--- src/rtl/seq_scheduler_pkg.sv ---
// Shared helpers for the task dispatcher in front of the sequence generator.
// Only width arithmetic lives here; FSM encodings stay local to the scheduler.
// The sequencer's opcodes are deliberately not referenced, only its stop output.
package seq_scheduler_pkg;

    // Width of a saturating counter that must represent 0..limit (never zero bits).
    function automatic int unsigned sat_cnt_width(input int unsigned limit);
        return (limit < 2) ? 1 : $clog2(limit + 1);
    endfunction

    // Width of an occupancy counter for a queue of 'depth' entries (0..depth).
    function automatic int unsigned occ_width(input int unsigned depth);
        return $clog2(depth) + 1;
    endfunction

endpackage

--- src/rtl/seq_queue.sv ---
// Circular buffer of task start addresses with head/tail pointers and occupancy count.
// Latency: a pushed entry is visible at the head on the cycle after the push edge.
// Backpressure: pushes while full and pops while empty are ignored; caller gates on count.
module seq_queue
    import seq_scheduler_pkg::*;
#(
    parameter int AW = 7,
    parameter int QD = 4
) (
    input  logic                     clk,
    input  logic                     rst,
    input  logic                     i_push,
    input  logic [AW-1:0]            i_push_dat,
    input  logic                     i_pop,
    output logic [AW-1:0]            o_head_dat,
    output logic [occ_width(QD)-1:0] o_count
);
    localparam int PW = $clog2(QD);
    localparam int OW = occ_width(QD);
    localparam logic [OW-1:0] QD_W = OW'(QD);

    logic [AW-1:0] r_mem [QD];
    logic [PW-1:0] r_head;
    logic [PW-1:0] r_tail;
    logic [OW-1:0] r_count;
    logic          w_push;
    logic          w_pop;

    assign w_push = i_push && (r_count != QD_W);
    assign w_pop  = i_pop && (r_count != '0);

    // Entry storage; no reset needed since only counted entries are ever read.
    always_ff @(posedge clk) begin
        if (w_push) begin
            r_mem[r_tail] <= i_push_dat;
        end
    end

    // Pointers wrap naturally because the depth is a power of two.
    always_ff @(posedge clk or posedge rst) begin
        if (rst) begin
            r_head  <= '0;
            r_tail  <= '0;
            r_count <= '0;
        end else begin
            if (w_push) begin
                r_tail <= r_tail + 1'b1;
            end
            if (w_pop) begin
                r_head <= r_head + 1'b1;
            end
            case ({w_push, w_pop})
                2'b10:   r_count <= r_count + 1'b1;
                2'b01:   r_count <= r_count - 1'b1;
                default: r_count <= r_count;
            endcase
        end
    end

    assign o_head_dat = r_mem[r_head];
    assign o_count    = r_count;

endmodule

--- src/rtl/seq_scheduler.sv ---
// Dispatches queued start addresses to the sequencer as one-cycle jumps and tracks each task to STOP.
// Latency: request accepted at edge E into an empty queue with stop high -> jump high after edge E+1.
// Backpressure: req_ready drops only when the queue is full (or in reset); running tasks never stall intake.
module seq_scheduler
    import seq_scheduler_pkg::*;
#(
    parameter int aw  = 7,
    parameter int qd  = 4,
    parameter int tmo = 0,
    parameter int cw  = 8
) (
    input  logic                     clk,
    input  logic                     rst,
    input  logic [aw-1:0]            req_addr,
    input  logic                     req_valid,
    output logic                     req_ready,
    input  logic                     stop,
    output logic [aw-1:0]            addr,
    output logic                     jump,
    output logic                     busy,
    output logic                     done,
    output logic [cw-1:0]            done_count,
    output logic                     timeout,
    output logic [occ_width(qd)-1:0] pending
);
    localparam int OW  = occ_width(qd);
    localparam int WDW = sat_cnt_width(tmo);
    localparam logic [OW-1:0]  QD_W  = OW'(qd);
    localparam logic [WDW-1:0] TMO_W = WDW'(tmo);

    localparam logic [1:0] S_IDLE   = 2'd0;
    localparam logic [1:0] S_LAUNCH = 2'd1;
    localparam logic [1:0] S_RUN    = 2'd2;

    logic [1:0]     r_state;
    logic [1:0]     w_state_nxt;
    logic [aw-1:0]  r_addr;
    logic           r_jump;
    logic           r_done;
    logic [cw-1:0]  r_done_count;
    logic           r_timeout;
    logic [WDW-1:0] r_wd;

    logic [aw-1:0]  w_addr_nxt;
    logic           w_jump_nxt;
    logic           w_done_nxt;
    logic [cw-1:0]  w_done_count_nxt;
    logic           w_timeout_nxt;
    logic [WDW-1:0] w_wd_nxt;

    logic [OW-1:0]  w_pending;
    logic [aw-1:0]  w_head;
    logic           w_push;
    logic           w_pop;

    assign req_ready = (w_pending != QD_W) && !rst;
    assign w_push    = req_valid && req_ready;

    seq_queue #(
        .AW (aw),
        .QD (qd)
    ) u_queue (
        .clk        (clk),
        .rst        (rst),
        .i_push     (w_push),
        .i_push_dat (req_addr),
        .i_pop      (w_pop),
        .o_head_dat (w_head),
        .o_count    (w_pending)
    );

    // State register.
    always_ff @(posedge clk or posedge rst) begin
        if (rst) begin
            r_state <= S_IDLE;
        end else begin
            r_state <= w_state_nxt;
        end
    end

    // Next state: launch only when the sequencer is parked at STOP; LAUNCH lasts one cycle.
    always_comb begin
        w_state_nxt = r_state;
        case (r_state)
            S_IDLE: begin
                if ((w_pending != '0) && stop) begin
                    w_state_nxt = S_LAUNCH;
                end
            end
            S_LAUNCH: w_state_nxt = stop ? S_IDLE : S_RUN;
            S_RUN: begin
                if (stop) begin
                    w_state_nxt = S_IDLE;
                end
            end
            default: w_state_nxt = S_IDLE;
        endcase
    end

    // Output/datapath next values: issue the jump, count completions, run the watchdog.
    always_comb begin
        w_pop            = 1'b0;
        w_addr_nxt       = r_addr;
        w_jump_nxt       = 1'b0;
        w_done_nxt       = 1'b0;
        w_done_count_nxt = r_done_count;
        w_timeout_nxt    = r_timeout;
        w_wd_nxt         = r_wd;
        case (r_state)
            S_IDLE: begin
                if ((w_pending != '0) && stop) begin
                    w_pop      = 1'b1;
                    w_addr_nxt = w_head;
                    w_jump_nxt = 1'b1;
                end
            end
            S_LAUNCH: begin
                // stop now reflects the opcode at the jump target
                if (stop) begin
                    w_done_nxt       = 1'b1;
                    w_done_count_nxt = r_done_count + 1'b1;
                end else begin
                    w_wd_nxt = '0;
                end
            end
            S_RUN: begin
                if (stop) begin
                    w_done_nxt       = 1'b1;
                    w_done_count_nxt = r_done_count + 1'b1;
                end else begin
                    w_wd_nxt = (r_wd == TMO_W) ? r_wd : r_wd + 1'b1;
                    // the sequencer cannot be aborted, so a timeout is only flagged
                    if ((tmo != 0) && (w_wd_nxt == TMO_W)) begin
                        w_timeout_nxt = 1'b1;
                    end
                end
            end
            default: ;
        endcase
    end

    // Registered outputs and watchdog counter.
    always_ff @(posedge clk or posedge rst) begin
        if (rst) begin
            r_addr       <= '0;
            r_jump       <= 1'b0;
            r_done       <= 1'b0;
            r_done_count <= '0;
            r_timeout    <= 1'b0;
            r_wd         <= '0;
        end else begin
            r_addr       <= w_addr_nxt;
            r_jump       <= w_jump_nxt;
            r_done       <= w_done_nxt;
            r_done_count <= w_done_count_nxt;
            r_timeout    <= w_timeout_nxt;
            r_wd         <= w_wd_nxt;
        end
    end

    assign addr       = r_addr;
    assign jump       = r_jump;
    assign busy       = (r_state != S_IDLE);
    assign done       = r_done;
    assign done_count = r_done_count;
    assign timeout    = r_timeout;
    assign pending    = w_pending;

endmodule

--- config.mk ---
export PLATFORM = asap7
export DESIGN_NAME = seq_scheduler
export DESIGN_NICKNAME = d
export VERILOG_FILES = /design/src/rtl/seq_scheduler_pkg.sv /design/src/rtl/seq_queue.sv /design/src/rtl/seq_scheduler.sv
export SDC_FILE = /design/constraint.sdc
export NUM_CORES = 1
export LEC_CHECK = 0
export BUFFER_PORTS_ARGS = -buffer_cell BUFx2_ASAP7_75t_R
export CAP_MARGIN = 20
export CELL_PAD_IN_SITES_DETAIL_PLACEMENT = 1
export CELL_PAD_IN_SITES_GLOBAL_PLACEMENT = 2
export CORE_ASPECT_RATIO = 1.2
export CORE_UTILIZATION = 42
export CORNER = TC
export CTS_BUF_LIST = BUFx4_ASAP7_75t_R BUFx8_ASAP7_75t_R BUFx16f_ASAP7_75t_R
export DETAILED_ROUTE_END_ITERATION = 12
export GPL_TIMING_DRIVEN = 0
export PLACE_DENSITY = 0.87
export REMOVE_ABC_BUFFERS = 1
export SLEW_MARGIN = 20
export SYNTH_ARGS = -nofsm -noshare
export SYNTH_HDL_FRONTEND = slang
export SYNTH_HIERARCHICAL = 1
export SYNTH_MINIMUM_KEEP_SIZE = 0
export SYNTH_SLANG_ARGS = --single-unit
--- constraint.sdc ---
# times in ps, capacitances in fF
create_clock -name clk -period 840 [get_ports clk]
set_input_delay 168 -clock clk [delete_from_list [all_inputs] [get_ports clk]]
set_output_delay 168 -clock clk [all_outputs]
set_load 1 [all_outputs]
# == After elaboration in Yosys (flattened, before gate mapping) ==
# Memories as Yosys holds them, arrays and structs flattened. A register that Yosys moved wholly into a read port is not among the register bits.
# Index checks and enable logic that the tools add are counted.
# Widths: inputs -> output; s select.
# classes
n_div,0
n_mux,11
addsub,5
n_reduce_logical,14
n_lt_le_gt_ge,0
eq_ne,7
mul,0
bitwise_logic,0
n_shift,0
# ops
op,count
$add 8x1->8 const B,1
$mux 1,6
$mux 2,3
$pmux 2 s3,1
$pmux 3 s2,1
$reduce_and 2->1,3
$logic_and 1x1->1,5
$add 2x1->2 const B,2
$eq 2x1->1 const B,2
$eq 2x2->1 const B,2
$ne 2x2->1 const B,2
$reduce_bool 2->1,2
$add 3x1->3 const B,1
$ne 3x3->1 const B,1
$reduce_bool 3->1,1
$sub 3x1->3 const B,1
$logic_not 2->1,1
$reduce_or 2->1,1
$logic_not 1->1,1
# word_totals
mem_bits_rw,28
input_bits,11
mem_count,1
latchBits,0
romBits,0
elab_cells,45
out_inout_bits,23
register_bits,19
# memory_table
memory,words,width,read_ports,rd_clocked_by_memory_dff,wr,line_no,source
u_queue.r_mem,4,7,1,1,1,seq_queue.sv:22,logic [AW-1:0] r_mem [QD];

# == Depth between registers and ports, before layout ==
# Gate-level depths: netlist of the first run.
# logic_depth
ltp_word,7
mapped_depth,10
mapped_depth_nobuf,8

# == By module ==
# Netlist of the first run, hierarchy kept.
# by_module_without_submodules
mod,seq_area_each_um2,instances,cells_each,area_each_um2
seq_queue,10.818,1,190,25.253
seq_scheduler,7.203,1,84,12.903

# == Least setup slack after synthesis of the first run ==
# Ideal clock, no wire load.
# synth_path
kind,input -> register
from,input stop
to,register u_queue.r_head[1]
cell_stages,6
setup_ps,19.0
slack_ps,456.5
arrival_ps,364.5
cell_sequence,AND3x1 NAND2x1 INVx1 INVx1 OR3x1 XNOR2x2
# synth_between
elab_chain_len,4
# synth_rtl
item,line_no,source
start: declaration,seq_scheduler.sv:17,"input logic stop,"
$logic_and 1x1->1,seq_scheduler.sv:111,if ((w_pending != '0) && stop) begin
$mux 1 (2 in series),n/a,
net w_jump_nxt,seq_scheduler.sv:45,logic w_jump_nxt;
$logic_and 1x1->1,seq_queue.sv:30,assign w_pop = i_pop && (r_count != '0);
end signal: assignment,seq_queue.sv:50,r_head <= r_head + 1'b1;
end: declaration,seq_queue.sv:23,logic [PW-1:0] r_head;
# The timed path passes the listed nets, and every way through them passes these cells.
# A chain may end at the register's enable or synchronous reset.

# == Final worst setup path of the first run ==
# layout_path
from,"register u_queue.r_count[0], in the netlist u_queue/o_count[0]"
to,output req_ready
# layout_between
elab_chain_len,2
# layout_rtl
item,line_no,source
start: declaration,seq_queue.sv:25,logic [OW-1:0] r_count;
start signal: assignment,seq_queue.sv:53,2'b10: r_count <= r_count + 1'b1;
start signal: assignment,seq_queue.sv:54,2'b01: r_count <= r_count - 1'b1;
start signal: assignment,seq_queue.sv:55,default: r_count <= r_count;
$ne 3x3->1,seq_scheduler.sv:56,assign req_ready = (w_pending != QD_W) && !rst;
$logic_and 1x1->1,seq_scheduler.sv:56,
end: declaration,seq_scheduler.sv:16,"output logic req_ready,"
# Every way passes these cells.

==> results_tabular.tex, run 1 <==
\begin{tabular}{lr}
\hline
Metric & Value \\
\hline
\multicolumn{2}{l}{\textbf{Power and ir drop}} \\
Cell leakage power & 30.09 nW \\
PwrDens & 8703 mW/mm² \\
Worst vdd rail ir drop & 1.741 mV \\
\multicolumn{2}{l}{\textbf{Final layout}} \\
Synth-to-layout area growth & 13.64\% \\
Nets@finish & 338 \\
Fill cell instance count of the final layout & 617 \\
Area taken by multi-input logic gates & 16.68 µm² \\
Proportion of layout cells with a drive suffix above 1 & 33.54\% \\
FF/Latch Area & 18.02 µm² \\
\# diodes & 0 \\
\multicolumn{2}{l}{\textbf{Synthesis}} \\
Syn Inst Count & 274 \\
Area contributors post-synth & DFFASRHQNx1\_ASAP7\_75t\_R, DFFHQNx1\_ASAP7\_75t\_R, OA21x2\_ASAP7\_75t\_R \\
Dominant cell by count in the synthesized netlist & INVx1\_ASAP7\_75t\_R \\
Synthesized area divided by synthesized cell count & 0.1393 µm² \\
Async set-or-reset flop fraction in the synthesized netlist & 48.15\% \\
Cell type with the highest aggregate area in the netlist & DFFASRHQNx1\_ASAP7\_75t\_R \\
Flops \& latches, synth & 54 \\
Synth top area share & 25.83\% \\
Top cells by count, synth & INVx1\_ASAP7\_75t\_R, NAND2x1\_ASAP7\_75t\_R, OA21x2\_ASAP7\_75t\_R, DFFHQNx1\_ASAP7\_75t\_R \\
Netlist Area Pre-Place & 38.16 µm² \\
Sequential-to-total area share from yosys stat & 47.23\% \\
Number of warnings printed during yosys synthesis & 33 \\
Synth Flop Type & DFFHQNx1\_ASAP7\_75t\_R \\
Number of distinct library cells after synthesis & 32 \\
\multicolumn{2}{l}{\textbf{Routing}} \\
Via/cell ratio & 5.658 \\
Number of DRC markers in iteration 0 & 39 \\
M4 Wirelength & 39 µm \\
WL final & 609 µm \\
Count of antenna-violating nets left after detailed routing & 0 \\
M3 WL post-DR & 311 µm \\
Per-cell routed wire length & 1.507 µm \\
M2 routed wirelength after detailed routing & 240 µm \\
Via Count & 2286 \\
Post-detailed-route DRC marker count & 0 \\
Drt first pass iters & 3 \\
\multicolumn{2}{l}{\textbf{Flow run}} \\
Number of violations of the max-capacitance limit & 0 \\
\multicolumn{2}{l}{\textbf{Setup path}} \\
Worst setup EP type & output port \\
Crit path largest cell delay & 92 ps \\
Critical path class & reg -> out \\
Worst endpoint required time & 672 ps \\
Worst Setup Start Kind & register \\
Master of the slowest instance on the critical path & DFFASRHQNx1\_ASAP7\_75t\_R \\
Arrival time of data at the critical path endpoint & 244 ps \\
Largest driver fanout on the critical path & 7 \\
Ordered list of cells on the worst path & INVx1 -> NOR2x1 -> AOI21x1 -> BUFx2 \\
R2r worst-path depth & 7 \\
\multicolumn{2}{l}{\textbf{Floorplan}} \\
I/O pin count & 34 \\
Std-Cell Core Area & 88.65 µm² \\
Initial core utilization & 43.04\% \\
Y dimension of the die & 12.44 µm \\
Row Count & 38 \\
Floorplan die width & 10.70 µm \\
Floorplan die area & 133.1 µm² \\
\multicolumn{2}{l}{\textbf{STA}} \\
Number of setup violations in the final report & 0 \\
Maximum operating frequency & 2430 MHz \\
Minimum setup slack in the final design & 428.4 ps \\
Unrepaired setup endpoints after global routing & false \\
Tmin final & 411.6 ps \\
Final clock skew & 4.546 ps \\
Number of max-slew violations in the final report & 0 \\
Final-layout setup total negative slack & 0 ps \\
Fin crit share & 49.00\% \\
Max-slew headroom & 51.25\% \\
Tightest Pin Transition & 156.0 ps \\
Final Hold Violating Endpoints & 0 \\
\multicolumn{2}{l}{\textbf{Global route}} \\
Total routing resource utilization after global routing & 6.060\% \\
Vias in the first global route & 2253 \\
Fraction of M2 tracks used by global routing & 12.69\% \\
Maximum number of pins on one net before global-route repair & 20 \\
GR M4 Demand/Resource & 1.987\% \\
Global routing M3 resource utilization & 12.98\% \\
Wire length of the first global-routing pass & 1035 µm \\
Busiest metal layer after global routing & M3 \\
Remaining global-route overflow & 0 \\
\multicolumn{2}{l}{\textbf{CTS}} \\
Clock root buffer master & BUFx4\_ASAP7\_75t\_R \\
Clock Pin Slew Worst Setup and Hold Paths & 30 ps \\
CTS hold repair buffers & 0 \\
Number of H-tree levels & 2 \\
Number of buffers on the longest clock path & 2 \\
Post-CTS setup buffer count & 0 \\
Number of buffers created by CTS & 5 \\
Clock tree from TritonCTS & built \\
Cells resized by post-CTS repair & 0 \\
Source-to-sink clock delay at the later pin of the worst-skew pair & 59 ps \\
Number of sinks driven by the clock tree & 54 \\
\multicolumn{2}{l}{\textbf{Status}} \\
Result of the run & finished clean \\
\multicolumn{2}{l}{\textbf{Place}} \\
Routability cong. & 0.4914 \\
IO buf count & 32 \\
Post-placement setup slack & 398.2 ps \\
HPWL after detailed placement & 468.5 µm \\
\multicolumn{2}{l}{\textbf{Min path}} \\
Worst hold stages & 2 \\
Worst Hold Class & reg -> reg \\
\hline
\end{tabular}
==> metal layers <==
metal	part of all wire (%)	up-vias
M7	0	-
M6	0	0
M5	2.8	0
M4	6.4	17
M3	51	67
M2	39	1250
M1	-	952
==> area by class of cell <==
type,instances,area share [%]
tie cells,27,2.724
repair buffers,34,6.052
multi-input cells,162,38.47
well taps,76,5.111
flip-flops and latches,54,41.56
clock inverters,2,0.2690
clock buffers,6,1.412
inverters,43,4.405
==> through the flow <==
| step | hold slack (ps) | utilization, % | cell area [µm²] | instances | power [W] |
|---|---|---|---|---|---|
| final | 64.68 | 48.91 | 43.36 | 404 | 0.0003774 |
| after detailed placement | 65.27 | 48.09 | 42.63 | 396 | 0.0003460 |
| after CTS | 65.15 | 48.91 | 43.36 | 404 | 0.0003812 |
| after global placement | 64.89 | 47.76 | 42.34 | 394 | 0.0003404 |
| after floorplan | 63.64 | - | 37.79 | 286 | 0.0003102 |
| after global routing | 67.00 | 48.91 | 43.36 | 404 | 0.0003941 |
==> placed cells by master, fill, tap and decap left out, types with 2 or more instances in the layout <==
cell                      n
AO21x2_ASAP7_75t_R        3
AO21x1_ASAP7_75t_R       26
INVx1_ASAP7_75t_R        42
XNOR2x1_ASAP7_75t_R       2
BUFx2_ASAP7_75t_R        32
OA21x2_ASAP7_75t_R       30
DFFHQNx1_ASAP7_75t_R     28
NAND2x2_ASAP7_75t_R       2
TIEHIx1_ASAP7_75t_R      26
BUFx4_ASAP7_75t_R         6
OR4x1_ASAP7_75t_R         2
DFFASRHQNx1_ASAP7_75t_R  26
AND3x1_ASAP7_75t_R       12
BUFx6f_ASAP7_75t_R        2
XOR2x2_ASAP7_75t_R        2
NAND2x1_ASAP7_75t_R      32
NOR2x1_ASAP7_75t_R       10
OR2x2_ASAP7_75t_R         2
XNOR2x2_ASAP7_75t_R       9
OA211x2_ASAP7_75t_R      10
AND2x2_ASAP7_75t_R        6
INVx2_ASAP7_75t_R         2
OR3x1_ASAP7_75t_R         5
OAI21x1_ASAP7_75t_R       4
==> worst paths after layout <==
kind	start	to	slack (ps)
max	u_queue/o_count[0]	req_ready	428
min reg2reg	u_queue/r_mem[1][4]	u_queue/r_mem[1][4]	65
max in group asynchronous	rst	addr[2]	661
min in group asynchronous	rst	u_queue/o_count[2]	119
min	u_queue/r_mem[1][4]	u_queue/r_mem[1][4]	65
max reg2reg	u_queue/o_count[1]	u_queue/o_count[2]	463
==> cells by family (layout without fill, tap and decap cells) <==
logic type / count (synthesis) / after routing / share of synthesized area (%)
AO/OA/AOI/OAI: 76 / 76 / 20.44
buffers and inverters: 55 / 85 / 8.712
XOR/XNOR: 13 / 13 / 5.541
other: 3 / 27 / 0.3439
AND/OR/NAND/NOR: 73 / 73 / 17.73
flip-flops: 54 / 54 / 47.23
==> critical path: cells and delay by family, from the launching register on <==
| family | cells | cell delay, ps |
|---|---|---|
| AND/OR/NAND/NOR | 1 | 20 |
| AO/OA/AOI/OAI | 1 | 16 |
| buffers and inverters | 2 | 56 |
| flip-flops | 1 | 92 |
==> power by group <==
group	switching (W)	internal, W	total [W]
logic	0.0000741	0.0000992	0.000173
clock network	0.0000233	0.0000136	0.0000369
registers	0.0000337	0.000133	0.000167
==> flip-flops by register name (all words and copies together), names as in the netlist <==
register	count
addr	7
done_count	8
done	1
u_queue/o_count	3
u_queue/r_mem	28
r_state	2
u_queue/r_head	2
u_queue/r_tail	2
jump	1
No activity file was read; power rests on OpenSTA's default activity.
==> run 2, diff against run 1 <==
--- a/config.mk
+++ b/config.mk
@@ -10,12 +10,12 @@
 export CELL_PAD_IN_SITES_DETAIL_PLACEMENT = 1
 export CELL_PAD_IN_SITES_GLOBAL_PLACEMENT = 2
 export CORE_ASPECT_RATIO = 1.2
-export CORE_UTILIZATION = 42
+export CORE_UTILIZATION = 39
 export CORNER = TC
 export CTS_BUF_LIST = BUFx4_ASAP7_75t_R BUFx8_ASAP7_75t_R BUFx16f_ASAP7_75t_R
 export DETAILED_ROUTE_END_ITERATION = 12
 export GPL_TIMING_DRIVEN = 0
-export PLACE_DENSITY = 0.87
+export PLACE_DENSITY = 0.82
 export REMOVE_ABC_BUFFERS = 1
 export SLEW_MARGIN = 20
 export SYNTH_ARGS = -nofsm -noshare
==> constraint.sdc (replaced) <==
# times in ps, capacitances in fF
create_clock -name clk -period 381 [get_ports clk]
set_input_delay 76.2 -clock clk [delete_from_list [all_inputs] [get_ports clk]]
set_output_delay 76.2 -clock clk [all_outputs]
set_load 1 [all_outputs]
==> run 2 against run 1 <==
  * Clock power grew 140%
  * Die area grew 6.3%
  * Via count grew 2.3%
  * Final area grew 0.71%
  * Critical endpoint is now u_queue/o_count[2]
==> results_tabular.tex, run 2 (synthesized netlist as in run 1, its figures left out) <==
\begin{tabular}{lr}
\hline
Metric & Value \\
\hline
\multicolumn{2}{l}{\textbf{Setup path}} \\
Worst setup EP type & register \\
Critical path class & reg -> reg \\
Arrival time of data at the critical path endpoint & 406 ps \\
Worst endpoint required time & 426 ps \\
Worst Setup Start Kind & register \\
Largest driver fanout on the critical path & 9 \\
\multicolumn{2}{l}{\textbf{Routing}} \\
Via/cell ratio & 5.744 \\
Count of antenna-violating nets left after detailed routing & 0 \\
Post-detailed-route DRC marker count & 0 \\
Number of DRC markers in iteration 0 & 45 \\
Per-cell routed wire length & 1.501 µm \\
Drt first pass iters & 3 \\
Via Count & 2338 \\
WL final & 611 µm \\
\multicolumn{2}{l}{\textbf{Final layout}} \\
Most common cell after layout, fill and taps aside & INVx1\_ASAP7\_75t\_R \\
Register containing the most flip-flops in the final layout & u\_queue/r\_mem \\
Most frequent cells in the layout & INVx1\_ASAP7\_75t\_R, BUFx2\_ASAP7\_75t\_R, NAND2x1\_ASAP7\_75t\_R \\
Flip-flop count of the largest register, all copies and words added & 28 \\
\# diodes & 0 \\
Nets@finish & 339 \\
Proportion of layout cells with a drive suffix above 1 & 34.04\% \\
Synth-to-layout area growth & 14.44\% \\
\multicolumn{2}{l}{\textbf{Status}} \\
Result of the run & finished clean \\
\multicolumn{2}{l}{\textbf{CTS}} \\
Clock root buffer master & BUFx4\_ASAP7\_75t\_R \\
Number of buffers on the longest clock path & 2 \\
Source-to-sink clock delay at the later pin of the worst-skew pair & 58 ps \\
Clock Pin Slew Worst Setup and Hold Paths & 29 ps \\
Clock tree from TritonCTS & built \\
Number of buffers created by CTS & 5 \\
Number of sinks driven by the clock tree & 54 \\
Number of H-tree levels & 2 \\
\multicolumn{2}{l}{\textbf{STA}} \\
Fin crit share & 94.80\% \\
Final clock skew & 3.610 ps \\
Number of max-slew violations in the final report & 0 \\
Number of setup violations in the final report & 0 \\
Maximum operating frequency & 2769 MHz \\
Tmin final & 361.2 ps \\
Worst hold slack & 28.05 ps \\
Final Hold Violating Endpoints & 0 \\
Minimum setup slack in the final design & 19.80 ps \\
Tightest Pin Transition & 156.8 ps \\
Max-slew headroom & 51.01\% \\
Unrepaired setup endpoints after global routing & false \\
Final-layout setup total negative slack & 0 ps \\
\multicolumn{2}{l}{\textbf{Floorplan}} \\
Floorplan die area & 141.6 µm² \\
I/O pin count & 34 \\
Y dimension of the die & 12.84 µm \\
Floorplan die width & 11.03 µm \\
Row Count & 39 \\
Initial core utilization & 40.42\% \\
Std-Cell Core Area & 94.39 µm² \\
\multicolumn{2}{l}{\textbf{Global route}} \\
Vias in the first global route & 2312 \\
Total routing resource utilization after global routing & 5.661\% \\
Remaining global-route overflow & 0 \\
Wire length of the first global-routing pass & 1053 µm \\
Maximum number of pins on one net before global-route repair & 20 \\
\multicolumn{2}{l}{\textbf{Min path}} \\
Worst Hold Class & in -> async \\
\multicolumn{2}{l}{\textbf{Place}} \\
Post-placement setup slack & -1.705 ps \\
HPWL after detailed placement & 470.5 µm \\
Routability cong. & 0.4945 \\
IO buf count & 32 \\
\multicolumn{2}{l}{\textbf{Power and ir drop}} \\
PwrDens & 19270 mW/mm² \\
Post-route total power & 0.0008413 W \\
Cell leakage power & 30.44 nW \\
Worst vdd rail ir drop & 4.035 mV \\
\multicolumn{2}{l}{\textbf{Flow run}} \\
Number of violations of the max-capacitance limit & 0 \\
\hline
\end{tabular}
[run 2: metrics by stage]
stage,std cells,util (%),instance area [µm²]
after floorplan,286,-,37.79
after global placement,396,44.92,42.40
after detailed placement,398,45.23,42.69
after CTS,407,46.26,43.67
after global routing,407,46.26,43.67
final,407,46.26,43.67
[run 2: final timing paths]
| path | slack (ps) | to | startpoint | cells after the start |
|---|---|---|---|---|
| max | 20 | u_queue/o_count[2] | u_queue/o_count[1] | 7 |
| min | 28 | u_queue/o_count[2] | rst | 2 |
| max reg2reg | 20 | u_queue/o_count[2] | u_queue/o_count[1] | 7 |
| min reg2reg | 65 | u_queue/r_mem[1][5] | u_queue/r_mem[1][5] | 2 |
| max in group asynchronous | 295 | done_count[6] | rst | 2 |
| min in group clk | 40 | u_queue/r_mem[3][4] | req_addr[4] | 2 |
[run 2: critical path, stage by stage (launching register included)]
cell and delay [ps]:
DFFASRHQNx1_ASAP7_75t_R 85, INVx1_ASAP7_75t_R 36, OR3x1_ASAP7_75t_R 59, NAND2x2_ASAP7_75t_R 38, INVx1_ASAP7_75t_R 32, INVx1_ASAP7_75t_R 31
AND3x1_ASAP7_75t_R 30, OA222x2_ASAP7_75t_R 33
[run 2: final cells by class]
class	instances	area [µm²]
inverters	43	1.910
repair buffers	35	2.712
clock buffers	6	0.6853
fillers	654	50.72
clock inverters	2	0.1458
multi-input cells	162	16.74
flip-flops and latches	54	18.02
well taps	78	2.274
tie cells	27	1.181
[run 2: power breakdown]
part / internal, W / leakage (nW) / switching (W)
logic: 0.000221 / 18.6 / 0.000168
clock network: 0.0000347 / 0.989 / 0.0000524
registers: 0.000294 / 10.9 / 0.0000714
[run 2: metal layers]
layer	vias to the layer above	wire length [µm]	global-route usage (%)	share of wire (%)
M1	955	-	-	-
M2	1292	246	12.11	40
M3	73	314	12.23	51
M4	18	34	1.534	5.6
M5	0	16	1.637	2.6
M6	0	0	0	0
M7	-	0	0	0
[run 2: repair_timing]
item / in CTS / in global routing
setup buffers: 1 / 0
hold buffers: 0 / 0
setup endpoints to repair: 2 / 0
gates resized for setup: 1 / 0
==> run 3, diff against run 2 <==
--- a/config.mk
+++ b/config.mk
@@ -14,8 +14,7 @@
 export CORNER = TC
 export CTS_BUF_LIST = BUFx4_ASAP7_75t_R BUFx8_ASAP7_75t_R BUFx16f_ASAP7_75t_R
 export DETAILED_ROUTE_END_ITERATION = 12
-export GPL_TIMING_DRIVEN = 0
-export PLACE_DENSITY = 0.82
+export PLACE_DENSITY_LB_ADDON = 0.1
 export REMOVE_ABC_BUFFERS = 1
 export SLEW_MARGIN = 20
 export SYNTH_ARGS = -nofsm -noshare
==> run 3 against run 2 <==
  * Hold slack improved by 1.1 ps
  * Critical path type unchanged
  * Via count up 1.5%
  * Critical path depth increased by 1
  * Sequential share of layout area barely moved
  * Clock skew grew 1.1 ps
  * Highest routed layer unchanged
==> results_tabular.tex, run 3 (synthesized netlist as in run 1, its figures left out) <==
\begin{tabular}{lr}
\hline
Metric & Value \\
\hline
\multicolumn{2}{l}{\textbf{Status}} \\
Result of the run & finished clean \\
\multicolumn{2}{l}{\textbf{Final layout}} \\
Area taken by multi-input logic gates & 16.68 µm² \\
Nets@finish & 342 \\
Synth-to-layout area growth & 14.41\% \\
Fill cell instance count of the final layout & 640 \\
Most common cell after layout, fill and taps aside & INVx1\_ASAP7\_75t\_R \\
Number of standard cells in the final layout excluding fillers & 410 \\
Summed area of non-filler cells in the final layout & 43.65 µm² \\
Register containing the most flip-flops in the final layout & u\_queue/r\_mem \\
Most frequent cells in the layout & INVx1\_ASAP7\_75t\_R, NAND2x1\_ASAP7\_75t\_R, BUFx2\_ASAP7\_75t\_R \\
Proportion of layout cells with a drive suffix above 1 & 34.04\% \\
Fraction of the core area covered by cells at the end of the flow & 46.25\% \\
\# diodes & 0 \\
Flip-flop count of the largest register, all copies and words added & 28 \\
FF/Latch Area & 18.02 µm² \\
\multicolumn{2}{l}{\textbf{Routing}} \\
Via Count & 2372 \\
Count of antenna-violating nets left after detailed routing & 0 \\
Drt first pass iters & 2 \\
M4 Wirelength & 35 µm \\
M2 routed wirelength after detailed routing & 275 µm \\
Number of DRC markers in iteration 0 & 42 \\
Via/cell ratio & 5.785 \\
WL final & 650 µm \\
Per-cell routed wire length & 1.585 µm \\
M3 WL post-DR & 325 µm \\
Post-detailed-route DRC marker count & 0 \\
\multicolumn{2}{l}{\textbf{Floorplan}} \\
I/O pin count & 34 \\
Initial core utilization & 40.42\% \\
Y dimension of the die & 12.84 µm \\
Floorplan die width & 11.03 µm \\
Floorplan die area & 141.6 µm² \\
Row Count & 39 \\
Std-Cell Core Area & 94.39 µm² \\
\multicolumn{2}{l}{\textbf{Setup path}} \\
Buf/Inv on CP & 1 \\
Cell type group with the largest total delay on the critical path & simple AND/OR/NAND/NOR gates \\
Worst endpoint required time & 429 ps \\
Master of the slowest instance on the critical path & DFFASRHQNx1\_ASAP7\_75t\_R \\
Ordered list of cells on the worst path & INVx1 -> NOR2x1 -> AOI21x1 -> AND2x2 -> AND3x1 -> OAI21x1 -> NAND2x1 -> OA21x2 \\
Crit path largest cell delay & 66 ps \\
Largest driver fanout on the critical path & 14 \\
Critical path class & reg -> reg \\
Worst setup EP type & register \\
Worst Setup Start Kind & register \\
Arrival time of data at the critical path endpoint & 351 ps \\
R2R setup slack & 78 ps \\
\multicolumn{2}{l}{\textbf{Global route}} \\
Total routing resource utilization after global routing & 5.969\% \\
Remaining global-route overflow & 0 \\
Maximum number of pins on one net before global-route repair & 31 \\
Wire length of the first global-routing pass & 1081 µm \\
Vias in the first global route & 2306 \\
\multicolumn{2}{l}{\textbf{STA}} \\
Unrepaired setup endpoints after global routing & false \\
Number of max-slew violations in the final report & 0 \\
Final clock skew & 4.667 ps \\
Final Hold Violating Endpoints & 0 \\
Fin crit share & 79.56\% \\
Maximum operating frequency & 3299 MHz \\
Number of setup violations in the final report & 0 \\
Tmin final & 303.1 ps \\
Max-slew headroom & 49.35\% \\
Final-layout setup total negative slack & 0 ps \\
Tightest Pin Transition & 162.1 ps \\
\multicolumn{2}{l}{\textbf{CTS}} \\
Post-CTS setup buffer count & 0 \\
Source-to-sink clock delay at the later pin of the worst-skew pair & 60 ps \\
Clock root buffer master & BUFx4\_ASAP7\_75t\_R \\
Clock tree from TritonCTS & built \\
CTS hold repair buffers & 0 \\
Number of H-tree levels & 2 \\
Clock Pin Slew Worst Setup and Hold Paths & 28 ps \\
Cells resized by post-CTS repair & 0 \\
Number of buffers created by CTS & 5 \\
Number of buffers on the longest clock path & 2 \\
Number of sinks driven by the clock tree & 54 \\
\multicolumn{2}{l}{\textbf{Place}} \\
Area after detailed placement & 42.92 µm² \\
HPWL after detailed placement & 473.4 µm \\
Routability cong. & 0.5229 \\
Placed Instances & 402 \\
IO buf count & 32 \\
\multicolumn{2}{l}{\textbf{Flow run}} \\
Number of violations of the max-capacitance limit & 0 \\
\multicolumn{2}{l}{\textbf{Power and ir drop}} \\
Cell leakage power & 30.47 nW \\
Worst vdd rail ir drop & 4.631 mV \\
PwrDens & 19150 mW/mm² \\
\multicolumn{2}{l}{\textbf{Min path}} \\
Worst Hold Class & in -> async \\
\hline
\end{tabular}
[run 3: cell types whose count changed in the layout (fill, tap and decap cells not counted), sizes merged]
cell / before / now
BUF: 41 / 44
[run 3: area by class of cell]
type / count / area share (%)
sequential: 54 / 41.28
multi-input combinational: 162 / 38.21
timing repair buffer: 38 / 6.546
tap: 78 / 5.210
inverter: 43 / 4.375
tie: 27 / 2.705
clock buffer: 6 / 1.403
clock inverter: 2 / 0.2672
[run 3: stage by stage]
step	setup WS [ps]	total power, W	hold slack [ps]
floorplan	37.57	0.0006839	63.64
global placement	73.60	0.0007632	64.98
detailed placement	67.63	0.0007669	65.53
CTS	75.64	0.0008459	28.05
global route	60.84	0.0008749	28.20
finish	77.87	0.0008359	29.16
[run 3: final timing paths]
check	start	cells past startpoint	to
max	u_queue/o_count[1]	8	u_queue/r_mem[0][1]
min	rst	2	u_queue/r_tail[0]
max reg2reg	u_queue/o_count[1]	8	u_queue/r_mem[0][1]
min reg2reg	u_queue/r_mem[1][4]	2	u_queue/r_mem[1][4]
max in group asynchronous	rst	2	addr[1]
min in group clk	req_addr[5]	2	u_queue/r_mem[3][5]
[run 3: report_power, final]
group	total (W)	switching (W)	internal (W)
registers	0.000349	0.0000552	0.000294
clock network	0.0000813	0.0000511	0.0000302
logic	0.000405	0.000184	0.000221
total	0.000836	0.000291	0.000545
[run 3: layer usage]
metal	vias to the layer above	share of wire, %	global-route usage [%]
M7	-	0	0
M1	960	-	-
M5	0	2.0	1.754
M6	0	0	0
M3	66	50	12.45
M2	1330	42	12.81
M4	16	5.4	2.131
[run 3: worst register-to-register path, delay by kind of cell, from the launching register on]
kind / cells / stage delay [ps]
simple gates: 4 / 111
compound gates: 3 / 87
flops: 1 / 66
buf+inv: 1 / 29
